--- config.mk ---
export PLATFORM = ihp-sg13g2
export DESIGN_NAME = fft_fifo_interface
export DESIGN_NICKNAME = d
export VERILOG_FILES = /design/src/rtl/fft_fifo_interface.sv
export SDC_FILE = /design/constraint.sdc
export NUM_CORES = 1
export LEC_CHECK = 0
export ABC_AREA = 0
export ABC_CLOCK_PERIOD_IN_PS = 1800
export BUFFER_PORTS_ARGS = -buffer_cell sg13g2_buf_2
export CORE_MARGIN = 22
export CORE_UTILIZATION = 60
export CTS_CLUSTER_DIAMETER = 200
export CTS_CLUSTER_SIZE = 8
export DETAILED_ROUTE_END_ITERATION = 12
export GPL_ROUTABILITY_DRIVEN = 0
export GPL_TIMING_DRIVEN = 1
export PLACE_DENSITY = 0.78
export SETUP_SLACK_MARGIN = 0.02
export SKIP_CTS_REPAIR_TIMING = 1
export SLEW_MARGIN = 40
export SYNTH_ARGS = -nofsm -noshare
export SYNTH_HDL_FRONTEND = slang
export SYNTH_SLANG_ARGS = --single-unit
--- constraint.sdc ---
create_clock -name clk -period 1.8 [get_ports clk]
set_clock_uncertainty 0.15 [all_clocks]
set_input_delay 0.27 -clock clk [delete_from_list [all_inputs] [get_ports clk]]
set_output_delay 0.27 -clock clk [all_outputs]
set_load 0.01 [all_outputs]
--- src/rtl/fft_fifo_interface.sv ---
// Bus-readable sample FIFO between an FFT streaming source and a memory-mapped slave port.
// Registers: 0 DATA (pop), 1 STATUS, 2 CONTROL, 3 DROPS; read data is registered.
module fft_fifo_interface #(
   parameter int unsigned DATA_SIZE   = 28,
   parameter int unsigned DEPTH       = 16,
   parameter bit          SIGN_EXTEND = 1'b0
) (
   input  logic                 clk,
   input  logic                 reset,
   input  logic                 chipselect,
   input  logic [1:0]           address,
   input  logic                 read,
   input  logic                 write,
   input  logic [31:0]          writedata,
   output logic [31:0]          read_data,
   input  logic                 source_valid,
   input  logic [DATA_SIZE-1:0] source_data,
   output logic                 source_ready
);

   localparam int unsigned AW = $clog2(DEPTH);
   localparam int unsigned CW = AW + 1;
   localparam logic [CW-1:0] FullCount = CW'(DEPTH);

   logic [DATA_SIZE-1:0] mem_q [DEPTH];
   logic [AW-1:0]        wr_ptr_q, wr_ptr_d, rd_ptr_q, rd_ptr_d;
   logic [CW-1:0]        count_q, count_d;
   logic                 enable_q, enable_d, underflow_q, underflow_d;
   logic [15:0]          drop_count_q, drop_count_d;
   logic [31:0]          read_data_q, read_data_d;

   logic full, empty, push, drop, bus_rd, bus_wr, pop, ctrl_wr, flush, clear;
   logic [DATA_SIZE-1:0] head;
   logic [31:0]          head_ext, status_word;

   assign full         = (count_q == FullCount);
   assign empty        = (count_q == '0);
   assign source_ready = enable_q & ~full;
   assign push         = source_valid & source_ready;
   assign drop         = source_valid & ~source_ready;

   // A read strobe wins over a simultaneous write strobe.
   assign bus_rd  = chipselect & read;
   assign bus_wr  = chipselect & write & ~read;
   assign pop     = bus_rd & (address == 2'd0) & ~empty;
   assign ctrl_wr = bus_wr & (address == 2'd2);
   assign flush   = ctrl_wr & writedata[1];
   assign clear   = ctrl_wr & writedata[2];

   assign head = mem_q[rd_ptr_q];

   if (SIGN_EXTEND) begin : g_sext
      assign head_ext = 32'($signed(head));
   end else begin : g_zext
      assign head_ext = 32'(head);
   end

   assign status_word = {16'(count_q), 12'b0, underflow_q, |drop_count_q, full, empty};

   always_comb begin
      wr_ptr_d     = wr_ptr_q;
      rd_ptr_d     = rd_ptr_q;
      count_d      = count_q;
      enable_d     = enable_q;
      underflow_d  = underflow_q;
      drop_count_d = drop_count_q;
      read_data_d  = read_data_q;

      if (flush) begin
         wr_ptr_d = '0;
         rd_ptr_d = '0;
         count_d  = '0;
      end else begin
         if (push) wr_ptr_d = wr_ptr_q + AW'(1);
         if (pop)  rd_ptr_d = rd_ptr_q + AW'(1);
         count_d = count_q + CW'(push) - CW'(pop);
      end

      if (ctrl_wr) enable_d = writedata[0];

      if (clear) begin
         drop_count_d = '0;
         underflow_d  = 1'b0;
      end else begin
         if (drop && (drop_count_q != 16'hFFFF)) drop_count_d = drop_count_q + 16'd1;
         if (bus_rd && (address == 2'd0) && empty) underflow_d = 1'b1;
      end

      if (bus_rd) begin
         unique case (address)
            2'd0:    read_data_d = empty ? 32'd0 : head_ext;
            2'd1:    read_data_d = status_word;
            2'd2:    read_data_d = {31'b0, enable_q};
            default: read_data_d = {16'b0, drop_count_q};
         endcase
      end
   end

   always_ff @(posedge clk) begin
      if (reset) begin
         wr_ptr_q     <= '0;
         rd_ptr_q     <= '0;
         count_q      <= '0;
         enable_q     <= 1'b1;
         underflow_q  <= 1'b0;
         drop_count_q <= '0;
         read_data_q  <= '0;
      end else begin
         wr_ptr_q     <= wr_ptr_d;
         rd_ptr_q     <= rd_ptr_d;
         count_q      <= count_d;
         enable_q     <= enable_d;
         underflow_q  <= underflow_d;
         drop_count_q <= drop_count_d;
         read_data_q  <= read_data_d;
      end
   end

   // Storage has no reset; only entries between the pointers are ever read.
   always_ff @(posedge clk) begin
      if (!reset && push && !flush) mem_q[wr_ptr_q] <= source_data;
   end

   assign read_data = read_data_q;

endmodule

==> results.yml, run 1 <==
outcome:
  status: "complete, but fails checks"
  violations: "max-fanout violations"
grt:
  grt_usage_pct: 10.31
  grt_pass1_wl_mm: 118.6
  grt_max_degree: 17
  antenna_found_initial: 0
  gr-total-overflow: 0
  grt_pass1_vias: 15520
setup_path:
  reg2reg_slack_ps: 60
  critPathLaunch: "count_q[1]$_SDFF_PP0_"
  worst_r2r_startpoint: "count_q[1]$_SDFF_PP0_"
  crit_type: "flip-flop to flip-flop"
  end_kind: "flip-flop"
  startpoint_type: "flip-flop"
  r2r_cells: 8
  worstPathArrival_ps: 1870
  path_max_fanout: 7
  cp.required_ps: 1930
  r2r-end: "mem_q[3][14]$_DFFE_PP_"
drt:
  remaining_drc_errors: 0
  wire_per_inst_um: 33.21
  dr.pass1.iters: 4
  routed_wl_mm: 78.83
  vias: 14400
  drt_iter0_drc: 657
  dr_wl_metal3_mm: 35.69
  antenna_left: 0
  routedLengthmetal2_mm: 41.97
  wl_metal4_mm: 1.148
  routed_via_density: 6.064
pwr:
  powerDensity_mw_per_mm2: 539.7
  p_leak_nw: 1682
  swShare_pct: 15.28
  power_switching_mw: 4.342
  p_seq_share_pct: 59.3
  clkPwrFrac_pct: 34.7
  internal_power_mw: 24.07
  comb_power_share_pct: 6.1
  peakVddDrop_v: 0.01290
logic_synthesis:
  syn_area_per_cell_um2: 26.84
  synth-simple-area-share_pct: 4.481
  yosysTopAreaCell: "dfrbpq_1"
  syn_area_mm2: 0.04442
  synth.distinct_cells: 38
  synth_mux_area_share_pct: 29.63
  synth_area_leaders: "dfrbpq_1 (56%), mux2_1 (20%), mux4_1 (9.8%)"
  synth_compound_area_share_pct: 2.240
  synthXorXnorAreaFrac_pct: 0.2288
  yosysMostFrequentCell: "dfrbpq_1"
  ys_top_cells_by_count: "dfrbpq_1 (511), mux2_1 (486), mux4_1 (114), buf_1 (94), nand2_1 (56)"
  netlist.area_leader.share_pct: 56.36
  synth_comb_area_leader: "multiplexers"
  syn_inst: 1655
  ys_seq_elements: 511
  yosys_warnings: 1
  seq_area_frac_synth_pct: 56.36
  ys.flop_type: "dfrbpq_1"
floorplanning:
  fp.dieW_um: 316.1
  core_area_mm2: 0.07291
  start_util_pct: 60.92
  num_io_pins: 101
  num_tap_cells: 0
  dieArea_mm2: 0.09991
  die_y_um: 316.1
  rows: 71
finish:
  area_growth_pct: 18.53
  drive_gt1_share_pct: 11.96
  fin_nets: 2443
  antenna_cells: 0
  stdcell_count: 2374
  final_util_pct: 72.21
  num-fill-cells: 2822
worst_hold_path:
  whs_endpoint: "drop_count_q[6]$_SDFFE_PP0P_"
  holdCritPathClass: "input pin to flip-flop"
  hp-start: "source_valid"
  hold_path_depth: 5
timing:
  grt_setup_unrepaired: "true"
  fmax_mhz: 576.3
  setup_viol: 0
  worst_pin_slew_ps: 339.6
  slew_headroom_pct: 86.46
  post-route-period-util_pct: 96.41
  hold_violations: 0
  finalCriticalPeriod_ps: 1735
  slew_viol_final: 0
  drv_fanout: 1
placed_design:
  placed_cells: 2265
  dpl.hpwl_mm: 57.29
  io_buffer_count: 67
flow_run:
  drv_cap: 0
clocking:
  root_buffer: "buf_8"
  clkTransAtPathRegs_ps: 20
  htreeDepth: 4
  clk_path_buf_depth: 3
  cts_tree: "done"
  cts_buffers: 81
  clock-sinks: 511
  clk_latency_ps: 410
==> layer usage <==
layer / vias up / share of wire [%] / GRT usage, %
Metal5: - / 0.025 / 0
Metal4: 2 / 1.5 / 0.1248
Metal3: 222 / 45 / 17.09
Metal2: 6706 / 53 / 24.79
Metal1: 7466 / - / -
==> area by class of cell <==
| type | instances | area, µm² | area share [%] |
|---|---|---|---|
| Clock buffer | 81 | 3652 | 6.937 |
| Clock inverter | 1 | 5.443 | 0.01034 |
| Inverter | 17 | 99.79 | 0.1895 |
| Multi-Input combinational cell | 921 | 16250 | 30.86 |
| Sequential cell | 511 | 25030 | 47.55 |
| Tie cell | 515 | 3738 | 7.099 |
| Timing Repair Buffer | 328 | 3870 | 7.351 |
==> power by group through the flow <==
stage / Sequential (mW) / Clock (mW) / Combinational [mW]
detailed placement: 17.0 / 0 / 1.65
global route: 16.9 / 10.3 / 1.88
CTS: 16.8 / 9.87 / 1.68
floorplan: 16.8 / 0 / 1.36
global placement: 16.9 / 0 / 1.62
finish: 16.8 / 9.85 / 1.73
==> flip-flops by register name (all words and copies together) (netlist names), named ones only <==
name	flops
wr_ptr_q	4
drop_count_q	16
count_q	5
enable_q	1
read_data	28
underflow_q	1
mem_q	448
rd_ptr_q	4
==> cells by family (layout without fill, tap and decap cells) <==
| kind of cell | count (synthesis) | after routing |
|---|---|---|
| DFF | 511 | 511 |
| AOI/OAI and AO/OA | 100 | 100 |
| muxes | 600 | 600 |
| xor gates and xnor gates | 7 | 7 |
| other | 2 | 515 |
| buffers and inverters | 221 | 427 |
| and+or+nand+nor | 214 | 214 |
==> how the worst max path moves through the flow <==
stage                        endpoint  cells past startpoint  slack [ps]
3_5_place_dp   mem_q[3][25]$_DFFE_PP_                      8         -70
5_1_grt                  source_ready                      5         -40
2_1_floorplan  mem_q[4][10]$_DFFE_PP_                     11         200
3_3_place_gp   mem_q[6][24]$_DFFE_PP_                      8         -10
4_1_cts                  source_ready                      5         -30
6_report       mem_q[3][14]$_DFFE_PP_                      8          60
==> worst max-delay path, cell delays in order, from the launching register on <==
cell	delay, ps
dfrbpq_1	190
or4_2	110
o21ai_1	110
inv_4	70
nand4_1	220
nor3_1	230
buf_2	230
buf_8	130
mux2_1	160
==> placed cells by master (no fill, tap or decap), types with 5 or more instances in the layout <==
cell type      count
a21oi_1           29
a22oi_1           36
and2_1            17
and3_1             5
buf_1            120
buf_16            81
buf_2            109
buf_4             19
buf_8             56
dfrbpq_1         511
dlygate4sd3_1     24
inv_1             16
mux2_1           486
mux4_1           114
nand2_1           56
nand3_1           27
nand4_1           15
nor2_1            31
nor2_2            12
nor2b_1            5
nor3_1            10
nor4_1             8
o21ai_1           30
or3_1             11
tiehi            511
xnor2_1            6
==> through the flow <==
stage | power, mW | instance area [µm²] | hold WS, ps | TNS (ps) | worst slack (ps)
floorplan | 18.20 | 48140 | 111.3 | 0 | 197.2
global placement | 18.53 | 48540 | 122.2 | -90.83 | -14.31
detailed placement | 18.61 | 48540 | 125.8 | -2136 | -73.46
CTS | 28.38 | 52200 | -124.7 | -34.74 | -34.74
global route | 29.04 | 52650 | 29.23 | -330.9 | -36.28
finish | 28.41 | 52650 | 53.55 | 0 | 64.65
(Power assumes the default switching activity.)
==> run 2, diff against run 1 <==
--- a/config.mk
+++ b/config.mk
@@ -15,6 +15,7 @@
 export DETAILED_ROUTE_END_ITERATION = 12
 export GPL_ROUTABILITY_DRIVEN = 0
 export GPL_TIMING_DRIVEN = 1
+export HOLD_SLACK_MARGIN = 0.1
 export PLACE_DENSITY = 0.78
 export SETUP_SLACK_MARGIN = 0.02
 export SKIP_CTS_REPAIR_TIMING = 1
==> run 2 against run 1 <==
  * The flow still finishes with violations (max-fanout violations)
  * Non-clock buffer count up 11
  * Sequential share of layout area down 0.16 points
  * Critical path depth unchanged
  * Power about the same
  * Count of clock-buffer cells in the layout unchanged
  * Global-route usage unchanged
  * Routed wire length up 0.29%
  * Worst hold slack better by 72 ps
  * Sequential power about the same
  * Combinational power about the same
  * Register-to-register slack about the same
  * Critical endpoint unchanged
  * Largest cell class unchanged
  * Highest routed layer unchanged
==> results.yml, run 2 (synthesized netlist as in run 1, its figures left out) <==
setup_path:
  startpoint_type: "flip-flop"
  crit_chain: "or4_2 > o21ai_1 > inv_4 > nand4_1 > nor3_1 > buf_2 > buf_8 > mux2_1"
  critPathSlowestCell: "nor3_1"
  worstPathArrival_ps: 1870
  crit_type: "flip-flop to flip-flop"
  worstPathBufferInverterCount: 3
  critical-path-max-stage-delay_ps: 230
  crit_family: "simple AND/OR/NAND/NOR gates"
  end_kind: "flip-flop"
  path_max_fanout: 7
  cp.required_ps: 1930
finish:
  largest-register: "mem_q"
  antenna_cells: 0
  mostFrequentLayoutCells: "dfrbpq_1 (511), tiehi (511), mux2_1 (486)"
  area_growth_pct: 18.93
  stdcell_count: 2385
  regArea_mm2: 0.02503
  fin_nets: 2454
  multi_input_area_mm2: 0.01625
  largest_register_ffs: 448
  drive_gt1_share_pct: 11.91
  num-fill-cells: 2806
floorplanning:
  rows: 71
  start_util_pct: 60.92
  fp.dieW_um: 316.1
  num_tap_cells: 0
  die_y_um: 316.1
  dieArea_mm2: 0.09991
  core_area_mm2: 0.07291
  num_io_pins: 101
drt:
  routed_wl_mm: 79.06
  routed_via_density: 6.054
  dr.pass1.iters: 4
  remaining_drc_errors: 0
  wire_per_inst_um: 33.15
  antenna_left: 0
  drt_iter0_drc: 627
  vias: 14440
timing:
  worst_pin_slew_ps: 341.6
  drv_fanout: 1
  setup_viol: 0
  post-route-period-util_pct: 96.45
  hold_violations: 0
  fmax_mhz: 576.0
  finalCriticalPeriod_ps: 1736
  grt_setup_unrepaired: "true"
  slew_viol_final: 0
  slew_headroom_pct: 86.38
clocking:
  clk_latency_ps: 410
  clock-sinks: 511
  htreeDepth: 4
  cts_tree: "done"
  root_buffer: "buf_8"
  cts_buffers: 81
  clkTransAtPathRegs_ps: 20
  clk_path_buf_depth: 3
grt:
  grt_pass1_vias: 15520
  antenna_found_initial: 0
  gr-total-overflow: 0
  grt_pass1_wl_mm: 118.6
  grt_usage_pct: 10.31
  grt_max_degree: 17
pwr:
  internal_power_mw: 24.08
  finalPower_mw: 28.43
  clkPwrFrac_pct: 34.6
  swShare_pct: 15.29
  comb_power_share_pct: 6.1
  power_switching_mw: 4.346
  p_leak_nw: 1676
  p_seq_share_pct: 59.2
  peakVddDrop_v: 0.01303
  powerDensity_mw_per_mm2: 538.2
outcome:
  status: "complete, but fails checks"
  violations: "max-fanout violations"
worst_hold_path:
  holdCritPathClass: "input pin to flip-flop"
placed_design:
  io_buffer_count: 67
  placed_cells: 2265
  dpl.hpwl_mm: 57.29
flow_run:
  drv_cap: 0
-- run 2: worst register-to-register path: stages, from the launching register on --
cell and delay, ps:
dfrbpq_1 190, or4_2 110, o21ai_1 120, inv_4 80, nand4_1 220, nor3_1 230
buf_2 230, buf_8 130, mux2_1 170
-- run 2: worst paths after layout --
kind	from	to	slack, ps	cells past startpoint
worst max-delay path	count_q[1]$_SDFF_PP0_	mem_q[3][14]$_DFFE_PP_	60	8
worst min register to register	read_data[21]$_SDFFE_PP0P_	read_data[21]$_SDFFE_PP0P_	130	2
worst max register to register	count_q[1]$_SDFF_PP0_	mem_q[3][14]$_DFFE_PP_	60	8
worst min-delay path	writedata[2]	drop_count_q[14]$_SDFFE_PP0P_	130	6
-- run 2: metrics by stage --
step	area, µm²	util [%]	setup slack (ps)	TNS (ps)	hold WS [ps]
2_1_floorplan	48140	-	197.2	0	111.3
3_3_place_gp	48540	66.57	-14.31	-90.83	122.2
3_5_place_dp	48540	66.57	-73.46	-2136	125.8
4_1_cts	52200	71.59	-34.74	-34.74	-124.7
5_1_grt	52830	72.45	-36.28	-330.9	113.2
6_report	52830	72.45	63.90	0	126.1
-- run 2: layer usage --
layer   routed length, µm  track usage (%)
Metal2              42100            24.79
Metal3              35760            17.09
Metal4               1179           0.1248
Metal5                 20                0
-- run 2: cell type report --
class,instances,share of cell area (%)
sequential,511,47.39
multi-input combinational,921,30.76
clock inverter,1,0.01030
tie,515,7.075
clock buffer,81,6.914
timing repair buffer,339,7.666
inverter,17,0.1889
-- run 2: power by group through the flow --
stage / Sequential [mW] / Combinational [mW] / Clock (mW)
after detailed placement: 17.0 / 1.65 / 0
after global placement: 16.9 / 1.62 / 0
after floorplan: 16.8 / 1.36 / 0
final: 16.8 / 1.74 / 9.85
after global routing: 16.9 / 1.89 / 10.3
after CTS: 16.8 / 1.68 / 9.87
==> run 3, diff against run 2 <==
--- a/config.mk
+++ b/config.mk
@@ -8,15 +8,17 @@
 export ABC_AREA = 0
 export ABC_CLOCK_PERIOD_IN_PS = 1800
 export BUFFER_PORTS_ARGS = -buffer_cell sg13g2_buf_2
+export CELL_PAD_IN_SITES_DETAIL_PLACEMENT = 1
+export CELL_PAD_IN_SITES_GLOBAL_PLACEMENT = 2
 export CORE_MARGIN = 22
-export CORE_UTILIZATION = 60
+export CORE_UTILIZATION = 47
 export CTS_CLUSTER_DIAMETER = 200
 export CTS_CLUSTER_SIZE = 8
 export DETAILED_ROUTE_END_ITERATION = 12
 export GPL_ROUTABILITY_DRIVEN = 0
 export GPL_TIMING_DRIVEN = 1
 export HOLD_SLACK_MARGIN = 0.1
-export PLACE_DENSITY = 0.78
+export PLACE_DENSITY = 0.79
 export SETUP_SLACK_MARGIN = 0.02
 export SKIP_CTS_REPAIR_TIMING = 1
 export SLEW_MARGIN = 40
==> run 3 against run 2 <==
  * The run still ends with max-fanout violations unresolved
  * Via count fell by 1.7%
  * Global-route usage fell by 1.4 points
  * Setup slack barely moved
  * Routed wire length rose by 6.1%
  * Register-to-register slack improved by 80 ps
  * Critical path depth rose by 1
  * Highest routed layer is now Metal4
  * Core utilization fell by 16 points
==> results.yml, run 3 (synthesized netlist as in run 1, its figures left out) <==
finish:
  mostFrequentLayoutCells: "dfrbpq_1 (511), tiehi (511), mux2_1 (486)"
  largest-register: "mem_q"
  stdcell_count: 2398
  antenna_cells: 0
  drive_gt1_share_pct: 12.93
  fin_nets: 2467
  area_growth_pct: 19.49
  design_area_mm2: 0.05308
  largest_register_ffs: 448
drt:
  routedLengthmetal2_mm: 45.05
  dr_wl_metal3_mm: 38.30
  dr.pass1.iters: 4
  antenna_left: 0
  drt_iter0_drc: 557
  remaining_drc_errors: 0
  wl_metal4_um: 534
  routed_via_density: 5.920
  routed_wl_mm: 83.89
  vias: 14200
  wire_per_inst_um: 34.98
setup_path:
  crit_path_end: "mem_q[1][23]$_DFFE_PP_"
  end_kind: "flip-flop"
  worstPathArrival_ps: 1790
  r2r_cells: 7
  worst_r2r_startpoint: "count_q[2]$_SDFF_PP0_"
  critPathLaunch: "source_valid"
  r2r-end: "drop_count_q[1]$_SDFFE_PP0P_"
  crit_type: "input pin to flip-flop"
  cp.required_ps: 1860
  startpoint_type: "input pin"
  path_max_fanout: 8
  reg2reg_slack_ps: 140
timing:
  setup_slack_ps: 63.57
  finalCriticalPeriod_ps: 1736
  tns_ps: 0
  slew_headroom_pct: 83.54
  fmax_mhz: 575.9
  post-route-period-util_pct: 96.47
  hold_violations: 0
  drv_fanout: 1
  worst_pin_slew_ps: 412.7
  slew_viol_final: 0
  setup_viol: 0
  grt_setup_unrepaired: "true"
floorplanning:
  start_util_pct: 47.22
  num_tap_cells: 0
  die_y_um: 351.4
  fp.dieW_um: 351.4
  core_area_mm2: 0.09406
  num_io_pins: 101
  rows: 81
  dieArea_mm2: 0.1235
grt:
  grt_usage_pct: 8.919
  grtUsagemetal4_pct: 0
  grt_pass1_wl_mm: 124.6
  gr-total-overflow: 0
  metal3_usage_pct: 14.93
  metal2_usage_pct: 21.37
  antenna_found_initial: 0
  top_usage_layer: "Metal2"
  grt_pass1_vias: 15880
  grt_max_degree: 17
placed_design:
  placed_area_mm2: 0.04881
  placed_cells: 2282
  place_ws_ps: -181.2
  io_buffer_count: 67
  dpl.hpwl_mm: 63.13
clocking:
  clk_latency_ps: 340
  htreeDepth: 4
  clkTransAtPathRegs_ps: 20
  cts_buffers: 81
  clk_path_buf_depth: 3
  cts_tree: "done"
  root_buffer: "buf_16"
  clock-sinks: 511
outcome:
  status: "complete, but fails checks"
  violations: "max-fanout violations"
worst_hold_path:
  holdCritPathClass: "input pin to flip-flop"
pwr:
  powerDensity_mw_per_mm2: 536.6
  peakVddDrop_v: 0.005058
  p_leak_nw: 2761
flow_run:
  drv_cap: 0
## run 3: changes by cell type in the layout (fill, tap and decap cells not counted)
| cell | previous run | this run |
|---|---|---|
| nor2_1 | 31 | 29 |
| nor2b_2 | 0 | 1 |
| nor2_2 | 12 | 14 |
| nor2b_1 | 5 | 4 |
| buf_2 | 109 | 113 |
| dlygate4sd3_1 | 35 | 29 |
| buf_8 | 56 | 55 |
| nor3_1 | 10 | 8 |
| buf_1 | 120 | 118 |
| buf_4 | 19 | 35 |
| buf_16 | 81 | 83 |
| nor3_2 | 1 | 3 |
## run 3: worst min path at each step
stage                                           from                    endpoint  slack, ps  cells after the start
after floorplan             underflow_q$_SDFFE_PP0P_    underflow_q$_SDFFE_PP0P_        110                      2
after global placement    read_data[22]$_SDFFE_PP0P_  read_data[22]$_SDFFE_PP0P_        120                      2
final                                source_data[11]      mem_q[8][11]$_DFFE_PP_         30                      2
after global routing                 source_data[11]      mem_q[8][11]$_DFFE_PP_         10                      2
after detailed placement  read_data[22]$_SDFFE_PP0P_  read_data[22]$_SDFFE_PP0P_        130                      2
after CTS                            source_data[27]     mem_q[13][27]$_DFFE_PP_        -60                      2
## run 3: area by class of cell
cell class	count	area, µm²
Clock buffer	81	3674
Clock inverter	1	5.443
Fill cell	5294	40980
Inverter	17	99.79
Multi-Input combinational cell	921	16280
Sequential cell	511	25030
Tie cell	515	3738
Timing Repair Buffer	352	4251
## run 3: power breakdown
| group | total, mW | internal, mW | switching (mW) |
|---|---|---|---|
| combinational | 1.75 | 1.04 | 0.713 |
| clock | 9.89 | 6.54 | 3.35 |
| sequential | 16.8 | 16.5 | 0.296 |
| total | 28.5 | 24.1 | 4.36 |
## run 3: worst max-delay path: stages
cell	delay (ps)
dlygate4sd3_1	340
buf_2	90
inv_2	50
nor2_2	150
nand4_1	160
buf_4	120
nor3_1	190
buf_4	240
mux2_1	190
## run 3: through the flow
step                hold slack, ps  total power [mW]  utilization, %
global placement             123.0             18.59           51.89
finish                       34.17             28.48           56.43
floorplan                    111.3             18.20               -
CTS                         -63.21             28.58           55.81
detailed placement           128.5             18.65           51.89
global route                 14.16             29.25           56.43
## run 3: layer usage
metal   part of all wire, %  up-vias
Metal1                    -     7508
Metal2                   54     6598
Metal3                   46       89
Metal4                 0.64        0
Metal5                    0        -
